===== src/rtl/speicher_arbiter.sv =====
// rtl/speicher_arbiter.sv - round-robin arbiter sharing one memory port between fetch and data
module speicher_arbiter #(
   parameter int ADRESS_BREITE = 32,
   parameter int DATEN_BREITE  = 32,
   parameter int TIMEOUT       = 255
) (
   input  logic                     Clock,
   input  logic                     Reset,
   input  logic [ADRESS_BREITE-1:0] InstruktionAdresse,
   input  logic                     LeseInstruktion,
   output logic                     InstruktionGeladen,
   output logic [DATEN_BREITE-1:0]  Instruktion,
   input  logic [ADRESS_BREITE-1:0] DatenAdresse,
   input  logic [DATEN_BREITE-1:0]  DatenRaus,
   input  logic                     LeseDaten,
   input  logic                     SchreibeDaten,
   output logic                     DatenGeladen,
   output logic                     DatenGespeichert,
   output logic [DATEN_BREITE-1:0]  DatenRein,
   output logic [ADRESS_BREITE-1:0] MemAdresse,
   output logic [DATEN_BREITE-1:0]  MemSchreibDaten,
   output logic                     MemLesen,
   output logic                     MemSchreiben,
   input  logic                     MemBereit,
   input  logic [DATEN_BREITE-1:0]  MemLeseDaten,
   output logic                     BusFehler
);
   typedef enum logic [1:0] {LEERLAUF, ZUGRIFF, FERTIG} zustand_t;

   localparam int CW = (TIMEOUT > 0) ? $clog2(TIMEOUT + 1) : 1;
   localparam logic [CW-1:0] LETZTER = CW'((TIMEOUT > 0) ? TIMEOUT - 1 : 0);

   zustand_t                 zustand_q;
   logic                     daten_q;          // grant of the running access: 1 = data port
   logic                     schreib_q;
   logic                     zuletzt_daten_q;
   logic [CW-1:0]            zaehler_q;
   logic [ADRESS_BREITE-1:0] mem_adresse_q;
   logic [DATEN_BREITE-1:0]  mem_schreib_daten_q;
   logic                     mem_lesen_q;
   logic                     mem_schreiben_q;
   logic [DATEN_BREITE-1:0]  instruktion_q;
   logic [DATEN_BREITE-1:0]  daten_rein_q;
   logic                     instr_geladen_q;
   logic                     daten_geladen_q;
   logic                     daten_gespeichert_q;
   logic                     bus_fehler_q;

   logic instr_anf;
   logic daten_anf;
   logic waehle_daten;
   logic schreib_grant;
   logic zeitablauf;

   assign instr_anf     = LeseInstruktion;
   assign daten_anf     = LeseDaten | SchreibeDaten;
   assign waehle_daten  = daten_anf & (~instr_anf | ~zuletzt_daten_q);
   assign schreib_grant = waehle_daten & SchreibeDaten;
   assign zeitablauf    = (TIMEOUT > 0) && (zaehler_q == LETZTER);

   always_ff @(posedge Clock) begin
      if (Reset) begin
         zustand_q           <= LEERLAUF;
         daten_q             <= 1'b0;
         schreib_q           <= 1'b0;
         zuletzt_daten_q     <= 1'b1;
         zaehler_q           <= '0;
         mem_adresse_q       <= '0;
         mem_schreib_daten_q <= '0;
         mem_lesen_q         <= 1'b0;
         mem_schreiben_q     <= 1'b0;
         instruktion_q       <= '0;
         daten_rein_q        <= '0;
         instr_geladen_q     <= 1'b0;
         daten_geladen_q     <= 1'b0;
         daten_gespeichert_q <= 1'b0;
         bus_fehler_q        <= 1'b0;
      end else begin
         instr_geladen_q     <= 1'b0;
         daten_geladen_q     <= 1'b0;
         daten_gespeichert_q <= 1'b0;
         case (zustand_q)
            LEERLAUF: begin
               if (instr_anf || daten_anf) begin
                  daten_q         <= waehle_daten;
                  schreib_q       <= schreib_grant;
                  mem_adresse_q   <= waehle_daten ? DatenAdresse : InstruktionAdresse;
                  mem_lesen_q     <= ~schreib_grant;
                  mem_schreiben_q <= schreib_grant;
                  zaehler_q       <= '0;
                  zustand_q       <= ZUGRIFF;
                  if (schreib_grant) mem_schreib_daten_q <= DatenRaus;
               end
            end
            ZUGRIFF: begin
               // a timed-out read still completes, returning zero, so the CPU never stalls
               if (MemBereit || zeitablauf) begin
                  mem_lesen_q         <= 1'b0;
                  mem_schreiben_q     <= 1'b0;
                  instr_geladen_q     <= ~daten_q;
                  daten_geladen_q     <= daten_q & ~schreib_q;
                  daten_gespeichert_q <= daten_q & schreib_q;
                  zustand_q           <= FERTIG;
                  if (!MemBereit) bus_fehler_q <= 1'b1;
                  if (!schreib_q) begin
                     if (daten_q) daten_rein_q  <= MemBereit ? MemLeseDaten : '0;
                     else         instruktion_q <= MemBereit ? MemLeseDaten : '0;
                  end
               end else begin
                  zaehler_q <= zaehler_q + CW'(1);
               end
            end
            FERTIG: begin
               zuletzt_daten_q <= daten_q;
               zustand_q       <= LEERLAUF;
            end
            default: zustand_q <= LEERLAUF;
         endcase
      end
   end

   assign InstruktionGeladen = instr_geladen_q;
   assign Instruktion        = instruktion_q;
   assign DatenGeladen       = daten_geladen_q;
   assign DatenGespeichert   = daten_gespeichert_q;
   assign DatenRein          = daten_rein_q;
   assign MemAdresse         = mem_adresse_q;
   assign MemSchreibDaten    = mem_schreib_daten_q;
   assign MemLesen           = mem_lesen_q;
   assign MemSchreiben       = mem_schreiben_q;
   assign BusFehler          = bus_fehler_q;
endmodule

===== config.mk =====
export PLATFORM = asap7
export DESIGN_NAME = speicher_arbiter
export DESIGN_NICKNAME = d
export VERILOG_FILES = /design/src/rtl/speicher_arbiter.sv
export SDC_FILE = /design/constraint.sdc
export NUM_CORES = 1
export LEC_CHECK = 0
export ABC_AREA = 1
export BUFFER_PORTS_ARGS = -buffer_cell BUFx2_ASAP7_75t_R
export CORE_MARGIN = 1
export CORE_UTILIZATION = 55
export CORNER = TC
export DETAILED_ROUTE_END_ITERATION = 10
export GPL_ROUTABILITY_DRIVEN = 0
export PLACE_DENSITY = 0.85
export SYNTH_ARGS = -nofsm -noshare
export SYNTH_HDL_FRONTEND = slang
export SYNTH_SLANG_ARGS = --single-unit

===== constraint.sdc =====
# times in ps, capacitances in fF
create_clock -name Clock -period 670 [get_ports Clock]
set_input_delay 134 -clock Clock [delete_from_list [all_inputs] [get_ports Clock]]
set_output_delay 134 -clock Clock [all_outputs]
set_load 5 [all_outputs]

==> results of run 1 <==
## area by class of cell
type / count / area, sq um
Clock buffer: 25 / 5.22
Clock inverter: 7 / 0.846
Fill cell: 950 / 60.0
Multi-Input combinational cell: 478 / 51.6
Tap cell: 102 / 2.97
Timing Repair Buffer: 272 / 20.0
Inverter: 188 / 8.34
Sequential cell: 147 / 42.9
## critical path: cells and delay by family
kind | cells | cell delay [ps]
simple gates | 2 | 92
buf+inv | 3 | 143
compound gates | 2 | 64
## report_power, final
part | switching [mW] | internal (mW)
clock network | 0.107 | 0.167
logic | 0.101 | 0.0665
registers | 0.0131 | 0.288
total | 0.221 | 0.522
## kinds of logic (layout without fill, tap and decap cells)
family	count (synthesis)	after routing	synth area share [%]
AOI/OAI and AO/OA	222	222	24.1
xor gates and xnor gates	1	1	0.149
buffers and inverters	237	492	12.1
DFF	147	147	39.9
and+or+nand+nor	255	255	23.8
## worst max-delay path by stage
stage / startpoint / endpoint / slack, ps / cells past startpoint
floorplan: SchreibeDaten / MemAdresse[10] / 347 / 6
global placement: MemBereit / Instruktion[29] / 208 / 7
detailed placement: MemBereit / Instruktion[24] / 201 / 7
CTS: MemBereit / Instruktion[24] / 288 / 7
global route: MemBereit / Instruktion[26] / 269 / 7
finish: MemBereit / Instruktion[24] / 276 / 7
## synthesized netlist by cell type
cell type / instances
BUFx6f: 13
NAND2x1: 29
DFFHQNx1: 147
OAI22x1: 32
INVx3: 1
AOI21x1: 47
OAI21x1: 103
OA21x2: 11
OR2x2: 1
BUFx4f: 1
INVx2: 1
AND4x1: 2
INVx1: 186
NOR2x1: 71
NAND3x2: 1
AND2x2: 93
NAND3x1: 2
NOR2x2: 39
XOR2x2: 1
NOR3x1: 2
AND3x1: 5
BUFx2: 26
AO21x1: 28
BUFx4: 1
BUFx5: 3
AND2x4: 8
AO22x1: 1
OR3x1: 2
BUFx3: 5
## state kept, by name, summed over array words and instances, names as in the netlist, 2 cells and up
name             flops
zustand_q            2
MemAdresse          32
Instruktion         32
DatenRein           32
zaehler_q            8
MemSchreibDaten     32
## through the flow
stage	hold WS (ps)	area (sq um)	cells
floorplan	51.3	108	862
global placement	52.4	126	1187
finish	52.5	132	1219
CTS	53.1	132	1219
global route	54.2	132	1219
detailed placement	52.5	126	1187
## layer usage
metal  vias to the layer above  GRT usage [%]  routed length (um)
M2                        3675           21.9                 815
M4                         109           6.91                 282
M7                           -              0                   0
M5                           2           3.96                 105
M6                           2              0                   0
M3                         428           17.6                 889
M1                        3114              -                   -
==> impl_metrics.xml, run 1 <==
<?xml version="1.0" encoding="UTF-8"?>
<metrics>
  <group name="synth">
    <metric name="post-synth-top-area-fraction" unit="%">39.9</metric>
    <metric name="synth_area_leader_cell" unit="">DFFHQNx1</metric>
    <metric name="seq_area_frac_synth" unit="%">39.9</metric>
    <metric name="synth_top_cells_by_area" unit="">DFFHQNx1, OAI21x1, AND2x2</metric>
    <metric name="synth_area" unit="sq um">108</metric>
    <metric name="synth.net_count" unit="">996</metric>
    <metric name="yosys_warnings" unit="">1</metric>
    <metric name="distinct_cell_type_count_after_synthesis" unit="">29</metric>
    <metric name="synth-seq-cells" unit="">147</metric>
    <metric name="synthCells" unit="">862</metric>
    <metric name="avgSynthCellArea" unit="sq um">0.125</metric>
  </group>
  <group name="setup_path">
    <metric name="rr_endpoint" unit="">Instruktion[24]</metric>
    <metric name="ff2ff_path_depth" unit="">7</metric>
    <metric name="max_stage_delay_cell_worst_path" unit="">NAND3x2</metric>
    <metric name="cp_data_arrival_time" unit="ps">456</metric>
    <metric name="crit_path_max_fanout" unit="">34</metric>
    <metric name="worstPathCellList" unit="">BUFx2, INVx1, OAI21x1, NAND3x2, BUFx6f, OAI21x1, NOR2x2</metric>
    <metric name="timing.rr.start" unit="">zaehler_q[2]</metric>
    <metric name="slowest_delay" unit="ps">78</metric>
    <metric name="reg2reg_slack" unit="ps">295</metric>
    <metric name="crit_top_cell" unit="">OAI21x1</metric>
    <metric name="setup.worst_path.end_class" unit="">register</metric>
    <metric name="critPathRequiredTime" unit="ps">733</metric>
    <metric name="worst_setup_path_start_kind" unit="">input port</metric>
    <metric name="setup.worst_path.class" unit="">in -&gt; reg</metric>
  </group>
  <group name="routing">
    <metric name="ant_nets" unit="">0</metric>
    <metric name="drt-pass1-iter-count" unit="">4</metric>
    <metric name="drt_first_iter_violations" unit="">193</metric>
    <metric name="dr_drc_count" unit="">0</metric>
    <metric name="num_vias" unit="">7330</metric>
    <metric name="postRouteWirelength" unit="um">2090</metric>
    <metric name="routed_via_density" unit="">6.01</metric>
    <metric name="drt-wirelength-per-cell" unit="um">1.72</metric>
  </group>
  <group name="hold_path">
    <metric name="timing.hold.worst.class" unit="">reg -&gt; reg</metric>
    <metric name="hold_depth" unit="">1</metric>
    <metric name="holdPathEnd" unit="">MemSchreibDaten[10]</metric>
    <metric name="hold_start" unit="">MemSchreibDaten[10]</metric>
  </group>
  <group name="floorplan">
    <metric name="floorplan.io_pins" unit="">268</metric>
    <metric name="start_util" unit="%">56.0</metric>
    <metric name="fp.dieW" unit="um">16.0</metric>
    <metric name="fp.dieH" unit="um">16.0</metric>
    <metric name="placement_rows" unit="">51</metric>
    <metric name="core_region_area" unit="sq um">192</metric>
    <metric name="die-area" unit="sq um">255</metric>
  </group>
  <group name="cells_and_area">
    <metric name="drive_above_1_share" unit="%">41.5</metric>
    <metric name="mostFrequentLayoutCell" unit="">BUFx2</metric>
    <metric name="number_of_inserted_diodes" unit="">0</metric>
    <metric name="layout-area-overhead-vs-synth" unit="%">22.6</metric>
    <metric name="post-route-util" unit="%">68.7</metric>
    <metric name="fin_nets" unit="">1238</metric>
    <metric name="layout_common_cells" unit="">BUFx2, INVx1, DFFHQNx1</metric>
  </group>
  <group name="timing">
    <metric name="final.setup_skew" unit="ps">4.91</metric>
    <metric name="post-route-period-util" unit="%">58.7</metric>
    <metric name="slew-limit-headroom" unit="%">15.1</metric>
    <metric name="unrepaired_setup_endpoints_after_global_routing" unit="">no</metric>
    <metric name="timing.final.max_slew_violations" unit="">0</metric>
    <metric name="final_hold_viol_count" unit="">0</metric>
    <metric name="period_minus_slack" unit="ps">394</metric>
    <metric name="totalNegativeSetupSlack" unit="ps">0</metric>
    <metric name="fin_ws" unit="ps">276</metric>
    <metric name="tightestPinTransition" unit="ps">272</metric>
    <metric name="maxClockFrequency" unit="MHz">2540</metric>
    <metric name="timing.final.setup_violations" unit="">0</metric>
  </group>
  <group name="clock_network">
    <metric name="post_cts_hold_buffer_count" unit="">0</metric>
    <metric name="clock_tree_from_tritoncts" unit="">done</metric>
    <metric name="post_cts.resized_instances" unit="">0</metric>
    <metric name="clk_root_buffer_cell" unit="">BUFx4</metric>
    <metric name="number_of_buffers_added_by_the_clock_tree_synthesis_step" unit="">17</metric>
    <metric name="path_clk_slew" unit="ps">15</metric>
    <metric name="clkSinkCount" unit="">147</metric>
    <metric name="worst_skew_pair.late_latency" unit="ps">83</metric>
    <metric name="max-clock-path-buffers" unit="">2</metric>
    <metric name="post-cts-setup-buffers" unit="">0</metric>
    <metric name="htreeDepth" unit="">4</metric>
  </group>
  <group name="power_and_ir_drop">
    <metric name="vdd.ir_drop.worst" unit="mV">2.04</metric>
    <metric name="p_leak" unit="nW">116</metric>
    <metric name="power.density_cell_area" unit="nW/um^2">5640</metric>
    <metric name="p_total" unit="mW">0.743</metric>
  </group>
  <group name="placement">
    <metric name="place_worst_setup_slack" unit="ps">201</metric>
    <metric name="hpwl" unit="um">1620</metric>
    <metric name="io_buffers" unit="">267</metric>
  </group>
  <group name="run">
    <metric name="max-cap-violations" unit="">0</metric>
  </group>
  <group name="grt">
    <metric name="grt_first_pass_wirelength" unit="um">3420</metric>
    <metric name="maximum_number_of_pins_on_one_net_before_global_route_repair" unit="">79</metric>
    <metric name="global_route.overflow_total" unit="">0</metric>
    <metric name="grt_util_all_layers" unit="%">10.1</metric>
    <metric name="grt_pass1_vias" unit="">7186</metric>
  </group>
  <group name="run_status">
    <metric name="outcome" unit="">finished, final reports clean</metric>
  </group>
</metrics>
No activity file was read; power rests on OpenSTA's default activity.
==> run 2: changes to the inputs <==
--- a/config.mk
+++ b/config.mk
@@ -5,14 +5,14 @@
 export SDC_FILE = /design/constraint.sdc
 export NUM_CORES = 1
 export LEC_CHECK = 0
-export ABC_AREA = 1
+export ABC_AREA = 0
 export BUFFER_PORTS_ARGS = -buffer_cell BUFx2_ASAP7_75t_R
 export CORE_MARGIN = 1
-export CORE_UTILIZATION = 55
+export CORE_UTILIZATION = 47
 export CORNER = TC
 export DETAILED_ROUTE_END_ITERATION = 10
 export GPL_ROUTABILITY_DRIVEN = 0
-export PLACE_DENSITY = 0.85
+export PLACE_DENSITY = 0.79
 export SYNTH_ARGS = -nofsm -noshare
 export SYNTH_HDL_FRONTEND = slang
 export SYNTH_SLANG_ARGS = --single-unit
==> constraint.sdc (replaced) <==
# times in ps, capacitances in fF
create_clock -name Clock -period 340 [get_ports Clock]
set_input_delay 68 -clock Clock [delete_from_list [all_inputs] [get_ports Clock]]
set_output_delay 68 -clock Clock [all_outputs]
set_load 5 [all_outputs]
==> run 2 against run 1 <==
  * Final cell count is 3.9% lower
  * Global-route usage shrank 0.59 points
  * Critical path depth down 1
  * Die area is 6.5% higher
  * Clock skew increased by 1.5 ps
  * Count of clock-buffer cells in the layout decreased by 4
  * Via count increased by 1.9%
  * Critical endpoint is now DatenRein[2]
==> impl_metrics.xml, run 2 <==
<?xml version="1.0" encoding="UTF-8"?>
<metrics>
  <group name="clock_network">
    <metric name="post_cts_hold_buffer_count" unit="">0</metric>
    <metric name="post_cts.resized_instances" unit="">0</metric>
    <metric name="htreeDepth" unit="">4</metric>
    <metric name="clock_tree_from_tritoncts" unit="">done</metric>
    <metric name="clkSinkCount" unit="">147</metric>
    <metric name="number_of_buffers_added_by_the_clock_tree_synthesis_step" unit="">17</metric>
    <metric name="post-cts-setup-buffers" unit="">0</metric>
    <metric name="max-clock-path-buffers" unit="">2</metric>
    <metric name="clk_root_buffer_cell" unit="">BUFx4</metric>
    <metric name="path_clk_slew" unit="ps">16</metric>
    <metric name="worst_skew_pair.late_latency" unit="ps">84</metric>
  </group>
  <group name="cells_and_area">
    <metric name="layout_common_cells" unit="">BUFx2, DFFHQNx1, INVx1</metric>
    <metric name="fin_nets" unit="">1187</metric>
    <metric name="final_cells" unit="">1172</metric>
    <metric name="drive_above_1_share" unit="%">49.7</metric>
    <metric name="number_of_inserted_diodes" unit="">0</metric>
    <metric name="layout-area-overhead-vs-synth" unit="%">24.3</metric>
    <metric name="mostFrequentLayoutCell" unit="">BUFx2</metric>
  </group>
  <group name="synth">
    <metric name="distinct_cell_type_count_after_synthesis" unit="">23</metric>
    <metric name="synthCells" unit="">808</metric>
    <metric name="synth-seq-cells" unit="">147</metric>
    <metric name="synth.net_count" unit="">942</metric>
    <metric name="synth_area" unit="sq um">98.7</metric>
    <metric name="synth_commonest_cells" unit="">DFFHQNx1, INVx1, AO21x1</metric>
    <metric name="synth_ff_type" unit="">DFFHQNx1</metric>
    <metric name="async_reset_ff_share" unit="%">0</metric>
    <metric name="synth_top_cells_by_area" unit="">DFFHQNx1, AO21x1, OA211x2</metric>
    <metric name="seq_area_frac_synth" unit="%">43.4</metric>
    <metric name="avgSynthCellArea" unit="sq um">0.122</metric>
    <metric name="post-synth-top-area-fraction" unit="%">43.4</metric>
    <metric name="synth_area_leader_cell" unit="">DFFHQNx1</metric>
    <metric name="yosys_warnings" unit="">1</metric>
  </group>
  <group name="power_and_ir_drop">
    <metric name="power.density_cell_area" unit="nW/um^2">11500</metric>
    <metric name="vdd.ir_drop.worst" unit="mV">4.05</metric>
    <metric name="p_leak" unit="nW">117</metric>
  </group>
  <group name="setup_path">
    <metric name="crit_path_max_fanout" unit="">54</metric>
    <metric name="timing.rr.start" unit="">zaehler_q[4]</metric>
    <metric name="cp_data_arrival_time" unit="ps">387</metric>
    <metric name="setup.worst_path.end_class" unit="">register</metric>
    <metric name="rr_endpoint" unit="">DatenRein[2]</metric>
    <metric name="ff2ff_path_depth" unit="">6</metric>
    <metric name="reg2reg_slack" unit="ps">22</metric>
    <metric name="setup.worst_path.class" unit="">reg -&gt; reg</metric>
    <metric name="critPathRequiredTime" unit="ps">409</metric>
    <metric name="worst_setup_path_start_kind" unit="">register</metric>
  </group>
  <group name="routing">
    <metric name="drt-pass1-iter-count" unit="">4</metric>
    <metric name="drt-wirelength-per-cell" unit="um">1.83</metric>
    <metric name="postRouteWirelength" unit="um">2150</metric>
    <metric name="ant_nets" unit="">0</metric>
    <metric name="routed_via_density" unit="">6.37</metric>
    <metric name="num_vias" unit="">7469</metric>
    <metric name="dr_drc_count" unit="">0</metric>
    <metric name="drt_first_iter_violations" unit="">216</metric>
  </group>
  <group name="floorplan">
    <metric name="placement_rows" unit="">53</metric>
    <metric name="floorplan.io_pins" unit="">268</metric>
    <metric name="core_region_area" unit="sq um">206</metric>
    <metric name="fp.dieH" unit="um">16.5</metric>
    <metric name="start_util" unit="%">47.9</metric>
    <metric name="fp.dieW" unit="um">16.5</metric>
    <metric name="die-area" unit="sq um">272</metric>
  </group>
  <group name="grt">
    <metric name="global_route.overflow_total" unit="">0</metric>
    <metric name="grt_first_pass_wirelength" unit="um">3370</metric>
    <metric name="maximum_number_of_pins_on_one_net_before_global_route_repair" unit="">65</metric>
    <metric name="grt_pass1_vias" unit="">7119</metric>
    <metric name="grt_util_all_layers" unit="%">9.55</metric>
  </group>
  <group name="placement">
    <metric name="io_buffers" unit="">267</metric>
    <metric name="place_inst" unit="">1140</metric>
    <metric name="hpwl" unit="um">1610</metric>
  </group>
  <group name="timing">
    <metric name="unrepaired_setup_endpoints_after_global_routing" unit="">no</metric>
    <metric name="slew-limit-headroom" unit="%">46.3</metric>
    <metric name="totalNegativeSetupSlack" unit="ps">0</metric>
    <metric name="timing.final.max_slew_violations" unit="">0</metric>
    <metric name="post-route-period-util" unit="%">93.6</metric>
    <metric name="tightestPinTransition" unit="ps">172</metric>
    <metric name="final.setup_skew" unit="ps">6.39</metric>
    <metric name="timing.final.setup_violations" unit="">0</metric>
    <metric name="maxClockFrequency" unit="MHz">3140</metric>
    <metric name="final_hold_viol_count" unit="">0</metric>
    <metric name="period_minus_slack" unit="ps">318</metric>
  </group>
  <group name="run">
    <metric name="max-cap-violations" unit="">0</metric>
  </group>
  <group name="hold_path">
    <metric name="hold_depth" unit="">2</metric>
    <metric name="holdPathEnd" unit="">zaehler_q[6]</metric>
    <metric name="hold_start" unit="">Reset</metric>
    <metric name="timing.hold.worst.class" unit="">in -&gt; reg</metric>
  </group>
  <group name="run_status">
    <metric name="outcome" unit="">finished, final reports clean</metric>
  </group>
</metrics>
-- run 2: how the worst max path moves through the flow --
| stage | start | to | slack (ps) | cells after the start |
|---|---|---|---|---|
| global placement | zaehler_q[4] | Instruktion[23] | 33 | 6 |
| CTS | zaehler_q[4] | Instruktion[19] | 31 | 6 |
| finish | zaehler_q[4] | DatenRein[2] | 22 | 6 |
| detailed placement | zaehler_q[4] | Instruktion[19] | 29 | 6 |
| global route | zaehler_q[4] | DatenRein[3] | 12 | 6 |
| floorplan | zaehler_q[2] | DatenRein[22] | 29 | 8 |
-- run 2: power by group --
part           switching, mW  total, mW  internal, mW
combinational          0.176      0.323         0.147
clock                  0.222      0.503         0.281
sequential            0.0174      0.587         0.570
-- run 2: cell families after synthesis --
family          after synthesis  synth area share, %
compound gates              191                 19.4
buf+inv                     208                 13.0
flops                       147                 43.4
simple gates                262                 24.2
-- run 2: metal layers --
| layer | up-vias | global-route usage [%] | wire length, um |
|---|---|---|---|
| M1 | 3097 | - | - |
| M2 | 3732 | 20.9 | 784 |
| M3 | 512 | 16.3 | 883 |
| M4 | 128 | 6.79 | 342 |
| M5 | 0 | 3.65 | 136 |
| M6 | 0 | 0 | 0 |
| M7 | - | 0 | 0 |
-- run 2: final cells by class --
type                            instances  area, sq um
Fill cell                            1105         83.6
Multi-Input combinational cell        453         43.0
Sequential cell                       147         42.9
Timing Repair Buffer                  287         21.7
Inverter                              147         6.46
Clock buffer                           21         4.29
Tap cell                              106         3.09
Clock inverter                         11         1.31
-- run 2: critical path: stages (launching register included) --
cell and delay, ps:
DFFHQNx1 61, OR4x1 48, OR5x1 56, AO21x2 31
BUFx10 32, NAND2x1 24, AND3x2 30
-- run 2: metrics by stage --
step	worst slack, ps	utilization [%]	hold slack (ps)	area [sq um]	total power, mW
2_1_floorplan	29.0	-	50.4	98.7	0.852
3_3_place_gp	33.0	56.8	52.6	117	0.926
3_5_place_dp	29.1	56.8	53.1	117	0.927
4_1_cts	30.6	59.5	9.16	123	1.42
5_1_grt	12.3	59.5	6.47	123	1.45
6_report	21.7	59.5	9.52	123	1.41
==> run 3: changes to the inputs <==
--- a/config.mk
+++ b/config.mk
@@ -8,11 +8,11 @@
 export ABC_AREA = 0
 export BUFFER_PORTS_ARGS = -buffer_cell BUFx2_ASAP7_75t_R
 export CORE_MARGIN = 1
-export CORE_UTILIZATION = 47
+export CORE_UTILIZATION = 52
 export CORNER = TC
 export DETAILED_ROUTE_END_ITERATION = 10
 export GPL_ROUTABILITY_DRIVEN = 0
-export PLACE_DENSITY = 0.79
+export PLACE_DENSITY = 0.82
 export SYNTH_ARGS = -nofsm -noshare
 export SYNTH_HDL_FRONTEND = slang
 export SYNTH_SLANG_ARGS = --single-unit
==> constraint.sdc (replaced) <==
# times in ps, capacitances in fF
create_clock -name Clock -period 320 [get_ports Clock]
set_input_delay 64 -clock Clock [delete_from_list [all_inputs] [get_ports Clock]]
set_output_delay 64 -clock Clock [all_outputs]
set_load 5 [all_outputs]
==> run 3 against run 2 <==
  * Sequential cell count stayed put
  * Wire length grew 1.8%
  * First-iteration DRC count up 1.4%
  * Global-route usage increased by 1.1 points
  * Critical path type unchanged
  * Largest cell class unchanged
==> impl_metrics.xml, run 3 (synthesis results as in run 2) <==
<?xml version="1.0" encoding="UTF-8"?>
<metrics>
  <group name="setup_path">
    <metric name="timing.critical_path.from" unit="">zaehler_q[3]</metric>
    <metric name="critPathRequiredTime" unit="ps">388</metric>
    <metric name="cp.buffers_inverters" unit="">1</metric>
    <metric name="worstPathCellList" unit="">OR4x1, OR5x1, AO21x2, BUFx6f, NAND2x1, AND3x2</metric>
    <metric name="cp_capture_point" unit="">DatenRein[2]</metric>
    <metric name="worst_setup_path_start_kind" unit="">register</metric>
    <metric name="slowest_delay" unit="ps">57</metric>
    <metric name="timing.rr.start" unit="">zaehler_q[3]</metric>
    <metric name="worst_path_dominant_cell_family" unit="">simple AND/OR/NAND/NOR gates</metric>
    <metric name="ff2ff_path_depth" unit="">6</metric>
    <metric name="max_stage_delay_cell_worst_path" unit="">DFFHQNx1</metric>
    <metric name="setup.worst_path.end_class" unit="">register</metric>
    <metric name="cp_data_arrival_time" unit="ps">377</metric>
    <metric name="reg2reg_slack" unit="ps">11</metric>
    <metric name="crit_path_max_fanout" unit="">21</metric>
    <metric name="rr_endpoint" unit="">DatenRein[2]</metric>
    <metric name="setup.worst_path.class" unit="">reg -&gt; reg</metric>
    <metric name="cp_num_cells" unit="">6</metric>
  </group>
  <group name="grt">
    <metric name="grt_pass1_vias" unit="">7373</metric>
    <metric name="grt_first_pass_wirelength" unit="um">3460</metric>
    <metric name="grt_util_all_layers" unit="%">10.6</metric>
    <metric name="global_route.overflow_total" unit="">0</metric>
    <metric name="maximum_number_of_pins_on_one_net_before_global_route_repair" unit="">65</metric>
  </group>
  <group name="floorplan">
    <metric name="die-area" unit="sq um">249</metric>
    <metric name="floorplan.io_pins" unit="">268</metric>
    <metric name="core_region_area" unit="sq um">185</metric>
    <metric name="placement_rows" unit="">50</metric>
    <metric name="start_util" unit="%">53.3</metric>
    <metric name="fp.dieW" unit="um">15.8</metric>
    <metric name="fp.dieH" unit="um">15.8</metric>
  </group>
  <group name="routing">
    <metric name="ant_nets" unit="">0</metric>
    <metric name="dr_drc_count" unit="">0</metric>
    <metric name="postRouteWirelength" unit="um">2190</metric>
    <metric name="routed_via_density" unit="">6.53</metric>
    <metric name="drt_first_iter_violations" unit="">219</metric>
    <metric name="num_vias" unit="">7626</metric>
    <metric name="drt-pass1-iter-count" unit="">4</metric>
    <metric name="drt-wirelength-per-cell" unit="um">1.87</metric>
  </group>
  <group name="run_status">
    <metric name="outcome" unit="">finished, final reports clean</metric>
  </group>
  <group name="placement">
    <metric name="place_worst_setup_slack" unit="ps">12.2</metric>
    <metric name="hpwl" unit="um">1650</metric>
    <metric name="io_buffers" unit="">267</metric>
  </group>
  <group name="clock_network">
    <metric name="post_cts_hold_buffer_count" unit="">0</metric>
    <metric name="post_cts.resized_instances" unit="">0</metric>
    <metric name="max-clock-path-buffers" unit="">2</metric>
    <metric name="clkSinkCount" unit="">147</metric>
    <metric name="worst_skew_pair.late_latency" unit="ps">83</metric>
    <metric name="number_of_buffers_added_by_the_clock_tree_synthesis_step" unit="">17</metric>
    <metric name="clock_tree_from_tritoncts" unit="">done</metric>
    <metric name="post-cts-setup-buffers" unit="">0</metric>
    <metric name="path_clk_slew" unit="ps">15</metric>
    <metric name="htreeDepth" unit="">4</metric>
    <metric name="clk_root_buffer_cell" unit="">BUFx4</metric>
  </group>
  <group name="power_and_ir_drop">
    <metric name="vdd.ir_drop.worst" unit="mV">5.44</metric>
    <metric name="power.density_cell_area" unit="nW/um^2">13300</metric>
    <metric name="p_leak" unit="nW">122</metric>
  </group>
  <group name="timing">
    <metric name="slew-limit-headroom" unit="%">47.1</metric>
    <metric name="unrepaired_setup_endpoints_after_global_routing" unit="">no</metric>
    <metric name="post-route-period-util" unit="%">96.7</metric>
    <metric name="final.setup_skew" unit="ps">5.55</metric>
    <metric name="timing.final.setup_violations" unit="">0</metric>
    <metric name="totalNegativeSetupSlack" unit="ps">0</metric>
    <metric name="tightestPinTransition" unit="ps">169</metric>
    <metric name="fin_ws" unit="ps">10.5</metric>
    <metric name="final_hold_viol_count" unit="">0</metric>
    <metric name="period_minus_slack" unit="ps">309</metric>
    <metric name="timing.final.max_slew_violations" unit="">0</metric>
    <metric name="maxClockFrequency" unit="MHz">3230</metric>
  </group>
  <group name="cells_and_area">
    <metric name="drive_above_1_share" unit="%">49.8</metric>
    <metric name="fin_nets" unit="">1190</metric>
    <metric name="layout-area-overhead-vs-synth" unit="%">26.3</metric>
    <metric name="number_of_inserted_diodes" unit="">0</metric>
    <metric name="layout_common_cells" unit="">BUFx2, DFFHQNx1, INVx1</metric>
    <metric name="mostFrequentLayoutCell" unit="">BUFx2</metric>
  </group>
  <group name="run">
    <metric name="max-cap-violations" unit="">0</metric>
  </group>
  <group name="hold_path">
    <metric name="timing.hold.worst.class" unit="">in -&gt; reg</metric>
  </group>
</metrics>
==> run 3: cell count changes in the layout (fill, tap and decap cells not counted), sizes merged <==
cell     previous run  this run
BUF               308       318
CKINVDC             1         0
INV               157       150
==> run 3: worst min path at each step <==
stage                               to  slack (ps)  depth (start not counted)          from
after floorplan           zaehler_q[5]          50                          1  zaehler_q[5]
after global placement    zaehler_q[5]          52                          1  zaehler_q[5]
after detailed placement  zaehler_q[5]          53                          1  zaehler_q[5]
after CTS                 zaehler_q[6]           7                          2         Reset
after global routing      zaehler_q[6]           5                          2         Reset
final                     zaehler_q[6]           8                          2         Reset
==> run 3: metrics by stage <==
step / power [mW] / hold slack, ps / utilization, % / cells / area, sq um
2_1_floorplan: 0.905 / 50.4 / - / 808 / 98.7
3_3_place_gp: 0.985 / 52.3 / 63.4 / 1137 / 117
3_5_place_dp: 0.987 / 52.5 / 63.4 / 1137 / 117
4_1_cts: 1.67 / 6.53 / 67.4 / 1168 / 125
5_1_grt: 1.70 / 4.82 / 67.4 / 1168 / 125
6_report: 1.66 / 8.00 / 67.4 / 1168 / 125
==> run 3: worst register-to-register path, stage delays in order, from the launching register on <==
cell      delay, ps
DFFHQNx1         57
OR4x1            47
OR5x1            57
AO21x2           47
BUFx6f           41
NAND2x1          18
AND3x2           29
==> run 3: where the power goes <==
group	total [mW]	internal, mW	leakage (nW)	switching (mW)
clock network	0.695	0.476	11.2	0.219
logic	0.345	0.157	77.6	0.188
registers	0.625	0.606	32.8	0.0187
total	1.66	1.24	122	0.426
==> run 3: layout make-up <==
type	count	area [sq um]
fillers	973	60.4
clock buffers	28	7.03
multi-input cells	453	43.0
clock inverters	3	0.292
well taps	100	2.92
inverters	147	6.46
flip-flops and latches	147	42.9
repair buffers	290	22.1
==> run 3: per-layer routing <==
layer	wire [um]	global-route usage (%)
M2	778	22.7
M3	940	19.0
M4	290	5.99
M5	176	5.19
M6	0	0
M7	0	0
